## src/rtl/inst_fetch.sv

```systemverilog
`default_nettype none
// ============================================================================
//  Module   : inst_fetch
//  Purpose  : Fetch stage feeding the instruction buffer. Holds the fetch PC,
//             issues one aligned 8-byte request at a time to instruction
//             memory and presents up to two instructions (with PCs) to the
//             buffer. Handles branch redirects, including discarding a stale
//             in-flight response, and throttles on instbuf_full.
//  Ports    :
//    clk, rst                 clock / synchronous active-high reset
//    imem_req, imem_addr      request strobe and 8-byte aligned address
//    imem_rvalid, imem_rdata* response (one per request, latency >= 1)
//    inst_out*, pc_out*       instruction packet towards the buffer
//    out_valid1, out_valid2   slot valids (slot 2 only with slot 1)
//    instbuf_full             buffer cannot accept a packet this cycle
//    branch_flag, branch_pc   redirect request and target (highest priority)
//  Revision : 1.0  initial release
// ============================================================================
module inst_fetch #(
  parameter int              PC_W     = 32,
  parameter int              INST_W   = 32,
  parameter logic [PC_W-1:0] RESET_PC = '0
) (
  input  logic              clk,
  input  logic              rst,
  // instruction memory
  output logic              imem_req,
  output logic [PC_W-1:0]   imem_addr,
  input  logic              imem_rvalid,
  input  logic [INST_W-1:0] imem_rdata1,
  input  logic [INST_W-1:0] imem_rdata2,
  // instruction buffer
  output logic [INST_W-1:0] inst_out1,
  output logic [INST_W-1:0] inst_out2,
  output logic [PC_W-1:0]   pc_out1,
  output logic [PC_W-1:0]   pc_out2,
  output logic              out_valid1,
  output logic              out_valid2,
  input  logic              instbuf_full,
  // redirect
  input  logic              branch_flag,
  input  logic [PC_W-1:0]   branch_pc
);

  typedef enum logic [1:0] {
    S_IDLE = 2'd0,  // ready to issue a request
    S_WAIT = 2'd1,  // request outstanding
    S_HOLD = 2'd2,  // packet presented to the buffer
    S_DROP = 2'd3   // outstanding response must be discarded
  } state_t;

  state_t              state_q, state_d;
  logic [PC_W-1:0]     pc_q, pc_d;
  logic [INST_W-1:0]   inst1_q, inst1_d;
  logic [INST_W-1:0]   inst2_q, inst2_d;
  logic [PC_W-1:0]     pcout1_q, pcout1_d;
  logic [PC_W-1:0]     pcout2_q, pcout2_d;
  logic                valid1_q, valid1_d;
  logic                valid2_q, valid2_d;

  logic                req;
  logic                transfer;
  logic [PC_W-4:0]     line_inc;
  logic [PC_W-1:0]     branch_tgt;
  logic                unused_bits;

  // Branch targets are word aligned; the low two bits are discarded.
  assign branch_tgt  = {branch_pc[PC_W-1:2], 2'b00};
  assign unused_bits = ^branch_pc[1:0];

  // Next 8-byte line; wraps to zero past the top of the address space.
  assign line_inc = pc_q[PC_W-1:3] + {{(PC_W-4){1'b0}}, 1'b1};

  assign req      = (state_q == S_IDLE) && !instbuf_full && !branch_flag && !rst;
  assign transfer = valid1_q && !instbuf_full && !branch_flag;

  always_comb begin
    state_d  = state_q;
    pc_d     = pc_q;
    inst1_d  = inst1_q;
    inst2_d  = inst2_q;
    pcout1_d = pcout1_q;
    pcout2_d = pcout2_q;
    valid1_d = valid1_q;
    valid2_d = valid2_q;

    if (branch_flag) begin
      pc_d = branch_tgt;
      unique case (state_q)
        S_IDLE: state_d = S_IDLE;
        // A response in the branch cycle belongs to the old stream and is
        // simply not captured; otherwise one response is still owed.
        S_WAIT: state_d = imem_rvalid ? S_IDLE : S_DROP;
        S_HOLD: begin
          valid1_d = 1'b0;
          valid2_d = 1'b0;
          state_d  = S_IDLE;
        end
        S_DROP: state_d = imem_rvalid ? S_IDLE : S_DROP;
        default: state_d = S_IDLE;
      endcase
    end else begin
      unique case (state_q)
        S_IDLE: begin
          if (req) begin
            state_d = S_WAIT;
          end
        end
        S_WAIT: begin
          if (imem_rvalid) begin
            if (!pc_q[2]) begin
              inst1_d  = imem_rdata1;
              pcout1_d = pc_q;
              inst2_d  = imem_rdata2;
              // pc is 8-byte aligned here, so +4 only sets bit 2
              pcout2_d = {pc_q[PC_W-1:3], 3'b100};
              valid1_d = 1'b1;
              valid2_d = 1'b1;
            end else begin
              // Entered mid-pair: only the upper word is on the path.
              inst1_d  = imem_rdata2;
              pcout1_d = pc_q;
              inst2_d  = '0;
              pcout2_d = '0;
              valid1_d = 1'b1;
              valid2_d = 1'b0;
            end
            pc_d    = {line_inc, 3'b000};
            state_d = S_HOLD;
          end
        end
        S_HOLD: begin
          // Captured responses are held until the buffer takes them.
          if (transfer) begin
            valid1_d = 1'b0;
            valid2_d = 1'b0;
            state_d  = S_IDLE;
          end
        end
        S_DROP: begin
          if (imem_rvalid) begin
            state_d = S_IDLE;
          end
        end
        default: state_d = S_IDLE;
      endcase
    end
  end

  always_ff @(posedge clk) begin
    if (rst) begin
      state_q  <= S_IDLE;
      pc_q     <= RESET_PC;
      inst1_q  <= '0;
      inst2_q  <= '0;
      pcout1_q <= '0;
      pcout2_q <= '0;
      valid1_q <= 1'b0;
      valid2_q <= 1'b0;
    end else begin
      state_q  <= state_d;
      pc_q     <= pc_d;
      inst1_q  <= inst1_d;
      inst2_q  <= inst2_d;
      pcout1_q <= pcout1_d;
      pcout2_q <= pcout2_d;
      valid1_q <= valid1_d;
      valid2_q <= valid2_d;
    end
  end

  assign imem_req   = req;
  assign imem_addr  = {pc_q[PC_W-1:3], 3'b000};
  assign inst_out1  = inst1_q;
  assign inst_out2  = inst2_q;
  assign pc_out1    = pcout1_q;
  assign pc_out2    = pcout2_q;
  assign out_valid1 = valid1_q;
  assign out_valid2 = valid2_q;

endmodule
`default_nettype wire

```

## config.mk

```make
export PLATFORM = ihp-sg13g2
export DESIGN_NAME = inst_fetch
export DESIGN_NICKNAME = d
export VERILOG_FILES = /design/src/rtl/inst_fetch.sv
export SDC_FILE = /design/constraint.sdc
export NUM_CORES = 1
export LEC_CHECK = 0
export BUFFER_PORTS_ARGS = -buffer_cell sg13g2_buf_2
export CAP_MARGIN = 40
export CORE_AREA = 17 17 185 188
export DETAILED_ROUTE_END_ITERATION = 10
export DIE_AREA = 0 0 202 205
export GPL_ROUTABILITY_DRIVEN = 1
export PLACE_DENSITY = 0.81
export SETUP_SLACK_MARGIN = 0.02
export SYNTH_ARGS = -nofsm -noshare
export SYNTH_HDL_FRONTEND = slang
export SYNTH_SLANG_ARGS = --single-unit
```

## constraint.sdc

```tcl
create_clock -name clk -period 1.4 [get_ports clk]
set_input_delay 0.07 -clock clk [delete_from_list [all_inputs] [get_ports clk]]
set_output_delay 0.07 -clock clk [all_outputs]
set_load 0.02 [all_outputs]
```

==> results.json, run 1 <==
{
  "dpl_cell_area_um2": 18260,
  "synth_area_per_cell_um2": 16.37,
  "initial_core_util": 0.5259,
  "antenna_left": 0,
  "yosysMostFrequentCell": "dfrbpq_1",
  "synth_common_cells": "dfrbpq_1, nand2_1, a21oi_1, buf_1, nor2_1",
  "grt_overflow_total": 0,
  "finClkSkew_ps": 7.798,
  "cpPeakStageDelay_ps": 210,
  "final_util": 0.7632,
  "die_area_um2": 41410,
  "synthMuxAreaShare": 0.04705,
  "drv_fanout": 1,
  "cts-root-buf": "buf_8",
  "area_growth_pct": 45.11,
  "first_pass_iters": 5,
  "hold_path_class": "in2reg",
  "wl_mm": 42.01,
  "grt_pass1_vias": 8240,
  "dieHeight_um": 205,
  "netlist_instances": 895,
  "synth-main-ff-cell": "dfrbpq_1",
  "final_max_slew_viol_count": 0,
  "r2r_cells": 7,
  "run_status": "finished with violations",
  "fin_tns_setup_ps": 0,
  "ys_seq_area_frac": 0.5282,
  "critPathArrivalTime_ps": 1530,
  "violations": "fanout limit",
  "rows": 44,
  "synth_xor_area_frac": 0.02080,
  "max_freq_mhz": 756.1,
  "crit_top_cell": "nor2_1",
  "grt_pass1_wl_mm": 62.06,
  "yosys_warnings": 1,
  "dpl.hpwl_mm": 27.88,
  "grt_max_degree": 17,
  "slew_headroom": 0.8988,
  "final_hold_viol_count": 0,
  "hold_depth": 4,
  "cts.sinks": 158,
  "critical_path.cell_chain": "nor2_1 > and3_1 > buf_8 > buf_1 > buf_2 > nor2_1 > nor3_1",
  "cts_tree": "done",
  "gp_congestion": 0.5946,
  "numCtsBuffers": 49,
  "worst_pin_slew_ps": 253.8,
  "synth_seq_cells": 158,
  "synth_top_cell_area_share": 0.5282,
  "cp-end-kind": "register",
  "drive_above_1_share": 0.2252,
  "hold_ws_ps": 9.822,
  "synth_compound_area_frac": 0.09706,
  "wl_per_cell_um": 28.58,
  "antenna_cells": 0,
  "antenna_found_initial": 0,
  "wl_metal2_mm": 22.27,
  "vias": 8372,
  "die_w_um": 202,
  "remaining_drc_errors": 0,
  "route.metal3.wl_mm": 17.10,
  "critPathRequiredTime_ps": 1610,
  "synthSimpleGateAreaFrac": 0.2339,
  "insertion_delay_ps": 370,
  "synth_area_leaders": "dfrbpq_1, nand2_1, a21oi_1, nand3b_1, buf_1",
  "vias_per_cell": 5.695,
  "p_leak_nw": 586.5,
  "drtIter0Drc": 538,
  "rsz0062_at_grt": "yes",
  "path_class": "reg2reg",
  "cts.htree.levels": 5,
  "final-setup-viol-count": 0,
  "crit_path_max_fanout": 8,
  "ys_types": 31,
  "period_share": 0.9447,
  "portBuffers": 254,
  "track_usage": 0.1321,
  "design_area_um2": 21260,
  "maxCapViolations": 0,
  "crit_slowest_cell": "dfrbpq_1",
  "metal4_length_mm": 2.585,
  "n_tap_cell": 0,
  "clk_pin_slew_ps": 30,
  "boundaryPins": 264,
  "core_um2": 27860,
  "fin_nets": 1571,
  "syn_area_um2": 14650,
  "cts_buffer_depth": 3,
  "peakVddDrop_mv": 19.12,
  "synth_comb_area_leader": "simple AND/OR/NAND/NOR gates",
  "yosys.area.top_type": "dfrbpq_1",
  "total_power_mw": 12.17,
  "powerDensity_nw_per_um2": 572.5,
  "period_minus_slack_ps": 1323,
  "setup.worst_path.start_class": "register"
}
[report_power, final]
| group | switching, mW | internal [mW] |
|---|---|---|
| logic | 0.482 | 0.443 |
| clock network | 1.57 | 3.39 |
| registers | 0.0528 | 6.24 |
[through the flow]
step,cells,worst slack [ps]
global placement,1329,130.9
global route,1470,14.57
detailed placement,1329,119.4
CTS,1470,96.12
finish,1470,77.39
floorplan,1058,213.0
[critical path: cells and delay by family (launching register included)]
| kind | cells | cell delay, ps |
|---|---|---|
| buffers and inverters | 3 | 400 |
| DFF | 1 | 210 |
| and+or+nand+nor | 4 | 550 |
[layer usage]
metal   global-route usage  up-vias  share of wire
Metal1                   -     4093              -
Metal2              0.3544     3937           0.53
Metal3              0.1870      336           0.41
Metal4            0.009446        6          0.062
Metal5                   0        -         0.0016
[final cells by class]
class                   instances  area, um^2
flip-flops and latches        158        7740
fillers                      1111        6599
multi-input cells             600        5851
repair buffers                480        4872
clock buffers                  49        1504
tie cells                     165        1198
inverters                      16       87.09
clock inverters                 2       10.89
[state kept, by name, summed over array words and instances, names as in the netlist]
name,flops
inst_out1,32
pc_out1,30
pc_out2,30
out_valid1,1
inst_out2,32
state_q,2
out_valid2,1
pc_q,30
[cells in the final DEF (no fill, tap or decap)]
| cell type | synthesis | routed |
|---|---|---|
| dlygate4sd3_1 | 0 | 90 |
| nor2_1 | 75 | 75 |
| or3_1 | 1 | 1 |
| nand2b_1 | 4 | 4 |
| or4_1 | 1 | 1 |
| dfrbpq_1 | 158 | 158 |
| nand3_1 | 11 | 11 |
| nor3_2 | 0 | 1 |
| and3_1 | 4 | 4 |
| a221oi_1 | 1 | 1 |
| nor4_2 | 2 | 2 |
| and2_1 | 4 | 4 |
| buf_16 | 0 | 16 |
| xor2_1 | 12 | 12 |
| nand3b_1 | 64 | 64 |
| o21ai_1 | 27 | 27 |
| inv_1 | 16 | 18 |
| nor2b_1 | 4 | 4 |
| xnor2_1 | 9 | 9 |
| mux2_1 | 38 | 38 |
| or2_1 | 3 | 3 |
| and4_1 | 4 | 4 |
| nand4_1 | 11 | 11 |
| buf_1 | 98 | 111 |
| nor4_1 | 9 | 9 |
| buf_8 | 3 | 36 |
| tielo | 1 | 7 |
| buf_4 | 4 | 4 |
| a21oi_1 | 121 | 121 |
| a22oi_1 | 6 | 6 |
| nor3_1 | 36 | 35 |
| tiehi | 1 | 158 |
| buf_2 | 14 | 272 |
| nand2_1 | 153 | 153 |
[what timing repair did]
item,4_1_cts,5_1_grt
setup buffers,0,0
hold endpoints to repair,90,0
hold buffers,90,0
gates resized for setup,0,5
setup endpoints to repair,0,11
[path summary, 6_finish.rpt]
path / startpoint / end / slack, ps
hold reg to reg: pc_out2[23] / pc_out2[23] / 290
setup / recovery: state_q[1] / inst_out1[22] / 80
setup reg to reg: state_q[1] / inst_out1[22] / 80
hold / removal: imem_rdata1[27] / inst_out1[27] / 10
[cells by family (layout without fill, tap and decap cells)]
kind of cell,count (synthesis),in the layout
AO/OA/AOI/OAI,155,155
other,2,165
AND/OR/NAND/NOR,386,386
XOR/XNOR,21,21
buffers and inverters,135,547
multiplexers,38,38
flip-flops,158,158
No activity file was read; power rests on OpenSTA's default activity.
==> run 2, diff against run 1 <==
- CELL_PAD_IN_SITES_DETAIL_PLACEMENT: not set -> 1
- CELL_PAD_IN_SITES_GLOBAL_PLACEMENT: not set -> 2
- CORE_AREA: 17 17 185 188 -> 17 17 226 229
- DIE_AREA: 0 0 202 205 -> 0 0 243 246
- PLACE_DENSITY: 0.81 -> not set
- PLACE_DENSITY_LB_ADDON: not set -> 0.1
==> run 2 against run 1 <==
  * The run still ends with fanout limit unresolved
  * Die area rose by 44%
  * Clock skew fell by 3.7 ps
  * First-iteration DRC count fell by 41%
  * Fmax rose by 1.6%
  * Critical path depth fell by 2
  * Register-to-register slack improved by 20 ps
  * Worst setup slack improved by 21 ps
  * Global-route usage fell by 4.1 points
  * Clock power barely moved
  * Via count fell by 8.0%
  * Hold slack improved by 13 ps
  * Critical path type unchanged
==> results.json, run 2 (synthesis gave the netlist of run 1 again) <==
{
  "run_status": "finished with violations",
  "violations": "fanout limit",
  "hold_path_class": "in2reg",
  "antenna_found_initial": 0,
  "p_leak_nw": 1377,
  "hold_depth": 4,
  "wl_per_cell_um": 27.80,
  "path_class": "reg2reg",
  "remaining_drc_errors": 0,
  "track_usage": 0.09099,
  "drive_above_1_share": 0.2265,
  "slew_headroom": 0.8964,
  "vias_per_cell": 5.210,
  "hold_ws_ps": 22.33,
  "r2r_cells": 5,
  "fin_tns_setup_ps": 0,
  "layout_commonest_cell": "buf_2",
  "antenna_left": 0,
  "cts.sinks": 158,
  "multiInputGateArea_um2": 5844,
  "rows": 55,
  "insertion_delay_ps": 380,
  "cts-root-buf": "buf_8",
  "area_growth_pct": 46.24,
  "design_area_um2": 21430,
  "critPathRequiredTime_ps": 1650,
  "total_power_mw": 12.19,
  "n_tap_cell": 0,
  "peakVddDrop_mv": 21.14,
  "cp-end-kind": "register",
  "gp_congestion": 0.5244,
  "drv_fanout": 1,
  "final-setup-viol-count": 0,
  "final_hold_viol_count": 0,
  "cts_tree": "done",
  "cts.htree.levels": 5,
  "grt_max_degree": 17,
  "period_minus_slack_ps": 1302,
  "setup.worst_path.start_class": "register",
  "final_max_slew_viol_count": 0,
  "seqCellArea_um2": 7740,
  "grt_overflow_total": 0,
  "final_cell_mix": "buf_2, dfrbpq_1, tiehi",
  "rsz0062_at_grt": "no",
  "fin_nets": 1580,
  "finClkSkew_ps": 4.084,
  "core_um2": 43310,
  "die_area_um2": 59780,
  "cts_setup_buffers": 0,
  "worst_pin_slew_ps": 259.8,
  "initial_core_util": 0.3383,
  "wl_mm": 41.11,
  "clk_pin_slew_ps": 30,
  "dpl.hpwl_mm": 31.44,
  "fill_cells": 2973,
  "maxCapViolations": 0,
  "dieHeight_um": 246,
  "first_pass_iters": 4,
  "critPathArrivalTime_ps": 1550,
  "max_freq_mhz": 768.1,
  "period_share": 0.9299,
  "crit_path_max_fanout": 7,
  "drtIter0Drc": 319,
  "cts_buffer_depth": 3,
  "vias": 7705,
  "dpl_cell_area_um2": 18330,
  "grt_pass1_wl_mm": 62.60,
  "numCtsBuffers": 49,
  "powerDensity_nw_per_um2": 568.6,
  "portBuffers": 254,
  "grt_pass1_vias": 8656,
  "antenna_cells": 0,
  "boundaryPins": 264,
  "die_w_um": 243
}
## run 2: metrics by stage
stage	utilization	setup slack [ps]	cells
finish	0.4948	98.11	1479
global route	0.4948	25.46	1479
CTS	0.4945	89.32	1479
detailed placement	0.4233	94.22	1332
global placement	0.4233	84.58	1332
floorplan	-	213.0	1058
## run 2: where the power goes
part           switching (mW)  total (mW)  internal, mW
Sequential             0.0495        6.29          6.24
Combinational           0.465       0.919         0.454
Clock                    1.59        4.98          3.39
## run 2: layout make-up
cell class	instances	area share
sequential	158	0.3612
multi-input combinational	600	0.2727
timing repair buffer	489	0.2354
clock buffer	49	0.07019
tie	165	0.05588
inverter	16	0.004064
clock inverter	2	0.0005080
## run 2: worst max-delay path: stages (launching register included)
cell      delay, ps
dfrbpq_1        260
nand4_1         280
nor4_1          250
nand4_1         170
xor2_1          130
a21oi_1          80
## run 2: worst paths after layout
path	slack, ps	endpoint	from
max	100	pc_q[31]	pc_q[16]
min	20	state_q[1]	imem_rvalid
min reg2reg	290	pc_out2[9]	pc_out2[9]
max reg2reg	100	pc_q[31]	pc_q[16]
## run 2: routing by layer
| layer | part of all wire | wire, um | track usage |
|---|---|---|---|
| Metal5 | 0 | 0 | 0 |
| Metal3 | 0.45 | 18700 | 0.1493 |
| Metal4 | 0.0071 | 292 | 0.0009994 |
| Metal2 | 0.54 | 22120 | 0.2199 |
## run 2: timing repair
action	in CTS	in global routing
setup endpoints to repair	0	7
hold buffers	96	0
gates resized for setup	0	5
hold endpoints to repair	94	0
==> run 3, diff against run 2 <==
- CTS_BUF_LIST: not set -> sg13g2_buf_8
==> run 3 against run 2 <==
  * Core utilization shrank 2.2 points
  * Critical endpoint is now pc_q[27]
  * Clock skew rose by 0.63 ps
  * The run still ends with fanout limit unresolved
  * Sequential power about the same
  * Critical path depth unchanged
  * Register-to-register slack about the same
  * Routed wire length decreased by 3.1%
  * Cell count fell by 2.6%
  * Final area decreased by 4.5%
  * Hold slack worse by 3.8 ps
  * Largest power group unchanged
  * First-iteration DRC count fell by 16%
  * Die area unchanged
  * Non-clock buffer count down 38
==> results.json, run 3 (synthesis gave the netlist of run 1 again) <==
{
  "run_status": "finished with violations",
  "violations": "fanout limit",
  "n_tap_cell": 0,
  "p_leak_nw": 1417,
  "wl_mm": 39.84,
  "antenna_found_initial": 0,
  "period_minus_slack_ps": 1300,
  "drv_fanout": 1,
  "dpl_worst_slack_ps": 94.22,
  "cts.sinks": 158,
  "antenna_left": 0,
  "antenna_cells": 0,
  "area_growth_pct": 39.62,
  "first_pass_iters": 4,
  "power.combinational.fraction": 0.076,
  "layout_commonest_cell": "buf_2",
  "powerDensity_nw_per_um2": 544.9,
  "fin_tns_setup_ps": 0,
  "peakVddDrop_mv": 14.93,
  "cts_buffer_depth": 3,
  "swShare": 0.1747,
  "critPathArrivalTime_ps": 1480,
  "wl_per_cell_um": 27.65,
  "cp-end-kind": "register",
  "crit_path_max_fanout": 7,
  "hold_path_class": "in2reg",
  "cts.htree.levels": 5,
  "initial_core_util": 0.3383,
  "p_sw_mw": 1.947,
  "maxCapViolations": 0,
  "grt_overflow_total": 0,
  "cts_setup_buffers": 0,
  "final_max_slew_viol_count": 0,
  "p_int_mw": 9.199,
  "drtIter0Drc": 269,
  "vias_per_cell": 5.184,
  "track_usage": 0.08751,
  "gp_congestion": 0.5244,
  "dpl.hpwl_mm": 31.44,
  "setup.worst_path.start_class": "register",
  "fin_nets": 1542,
  "die_w_um": 243,
  "grt_max_degree": 17,
  "cts_tree": "done",
  "remaining_drc_errors": 0,
  "setup_ws_ps": 99.70,
  "r2r_cells": 5,
  "path_class": "reg2reg",
  "dieHeight_um": 246,
  "boundaryPins": 264,
  "metal4_length_um": 143,
  "grt_pass1_vias": 8456,
  "hold_depth": 3,
  "grt_pass1_wl_mm": 60.57,
  "finClkSkew_ps": 4.715,
  "insertion_delay_ps": 300,
  "p_clk_frac": 0.360,
  "seqPwrFrac": 0.564,
  "die_area_um2": 59780,
  "clk_pin_slew_ps": 30,
  "worst_pin_slew_ps": 270.8,
  "final_hold_viol_count": 0,
  "rsz0062_at_grt": "no",
  "total_power_mw": 11.15,
  "vias": 7470,
  "wl_metal2_mm": 21.13,
  "core_um2": 43310,
  "final-setup-viol-count": 0,
  "final_cell_mix": "buf_2, dfrbpq_1, tiehi",
  "critPathRequiredTime_ps": 1580,
  "cts-root-buf": "buf_8",
  "rows": 55,
  "drive_above_1_share": 0.2325,
  "route.metal3.wl_mm": 18.57,
  "max_freq_mhz": 769.1,
  "numCtsBuffers": 49,
  "slew_headroom": 0.8920,
  "period_share": 0.9288,
  "portBuffers": 254
}
==> run 3: cell types whose count changed in the layout (fill, tap and decap cells not counted), sizes merged <==
cell         previous run  this run
dlygate4sd3            96        58
==> run 3: worst paths after layout <==
| check | start | end | slack, ps |
|---|---|---|---|
| worst max-delay path | pc_q[16] | pc_q[27] | 100 |
| worst min-delay path | branch_pc[21] | pc_q[21] | 20 |
| worst max register to register | pc_q[16] | pc_q[27] | 100 |
| worst min register to register | inst_out2[18] | inst_out2[18] | 290 |
==> run 3: layout make-up <==
class / count / area, um^2
sequential: 158 / 7740
fill: 3036 / 22850
inverter: 16 / 87.09
multi-input combinational: 600 / 5844
tie: 165 / 1198
clock buffer: 49 / 1156
timing repair buffer: 451 / 4424
clock inverter: 2 / 10.89
==> run 3: per-stage QoR <==
step | instances | instance area [um^2] | hold slack (ps) | util
2_1_floorplan | 1058 | 15840 | 178.9 | -
3_3_place_gp | 1332 | 18330 | 254.8 | 0.4233
3_5_place_dp | 1332 | 18330 | 251.7 | 0.4233
4_1_cts | 1441 | 20450 | 2.617 | 0.4721
5_1_grt | 1441 | 20460 | 1.775 | 0.4724
6_report | 1441 | 20460 | 18.55 | 0.4724
==> run 3: what timing repair did <==
| action | 4_1_cts | 5_1_grt |
|---|---|---|
| gates resized for setup | 0 | 5 |
| endpoints found under the hold margin | 58 | 0 |
| hold buffers | 58 | 0 |
| setup endpoints to repair | 0 | 9 |
==> run 3: worst max-delay path, stage by stage, from the launching register on <==
cell	delay, ps
dfrbpq_1	260
nand4_1	290
or2_1	200
nor3_1	150
mux2_1	190
o21ai_1	70
==> run 3: metal layers <==
metal   vias up  GRT usage  part of all wire
Metal1     4044          -                 -
Metal2     3405     0.2062              0.53
Metal3       21     0.1485              0.47
Metal4        0          0            0.0036
Metal5        -          0                 0
==> run 3: power groups by stage <==
| stage | Sequential, mW | Clock [mW] | Combinational [mW] |
|---|---|---|---|
| finish | 6.29 | 4.02 | 0.847 |
| global route | 6.29 | 4.32 | 0.935 |
| CTS | 6.29 | 4.10 | 0.849 |
| detailed placement | 6.34 | 0 | 0.744 |
| global placement | 6.34 | 0 | 0.742 |
| floorplan | 6.35 | 0 | 0.413 |
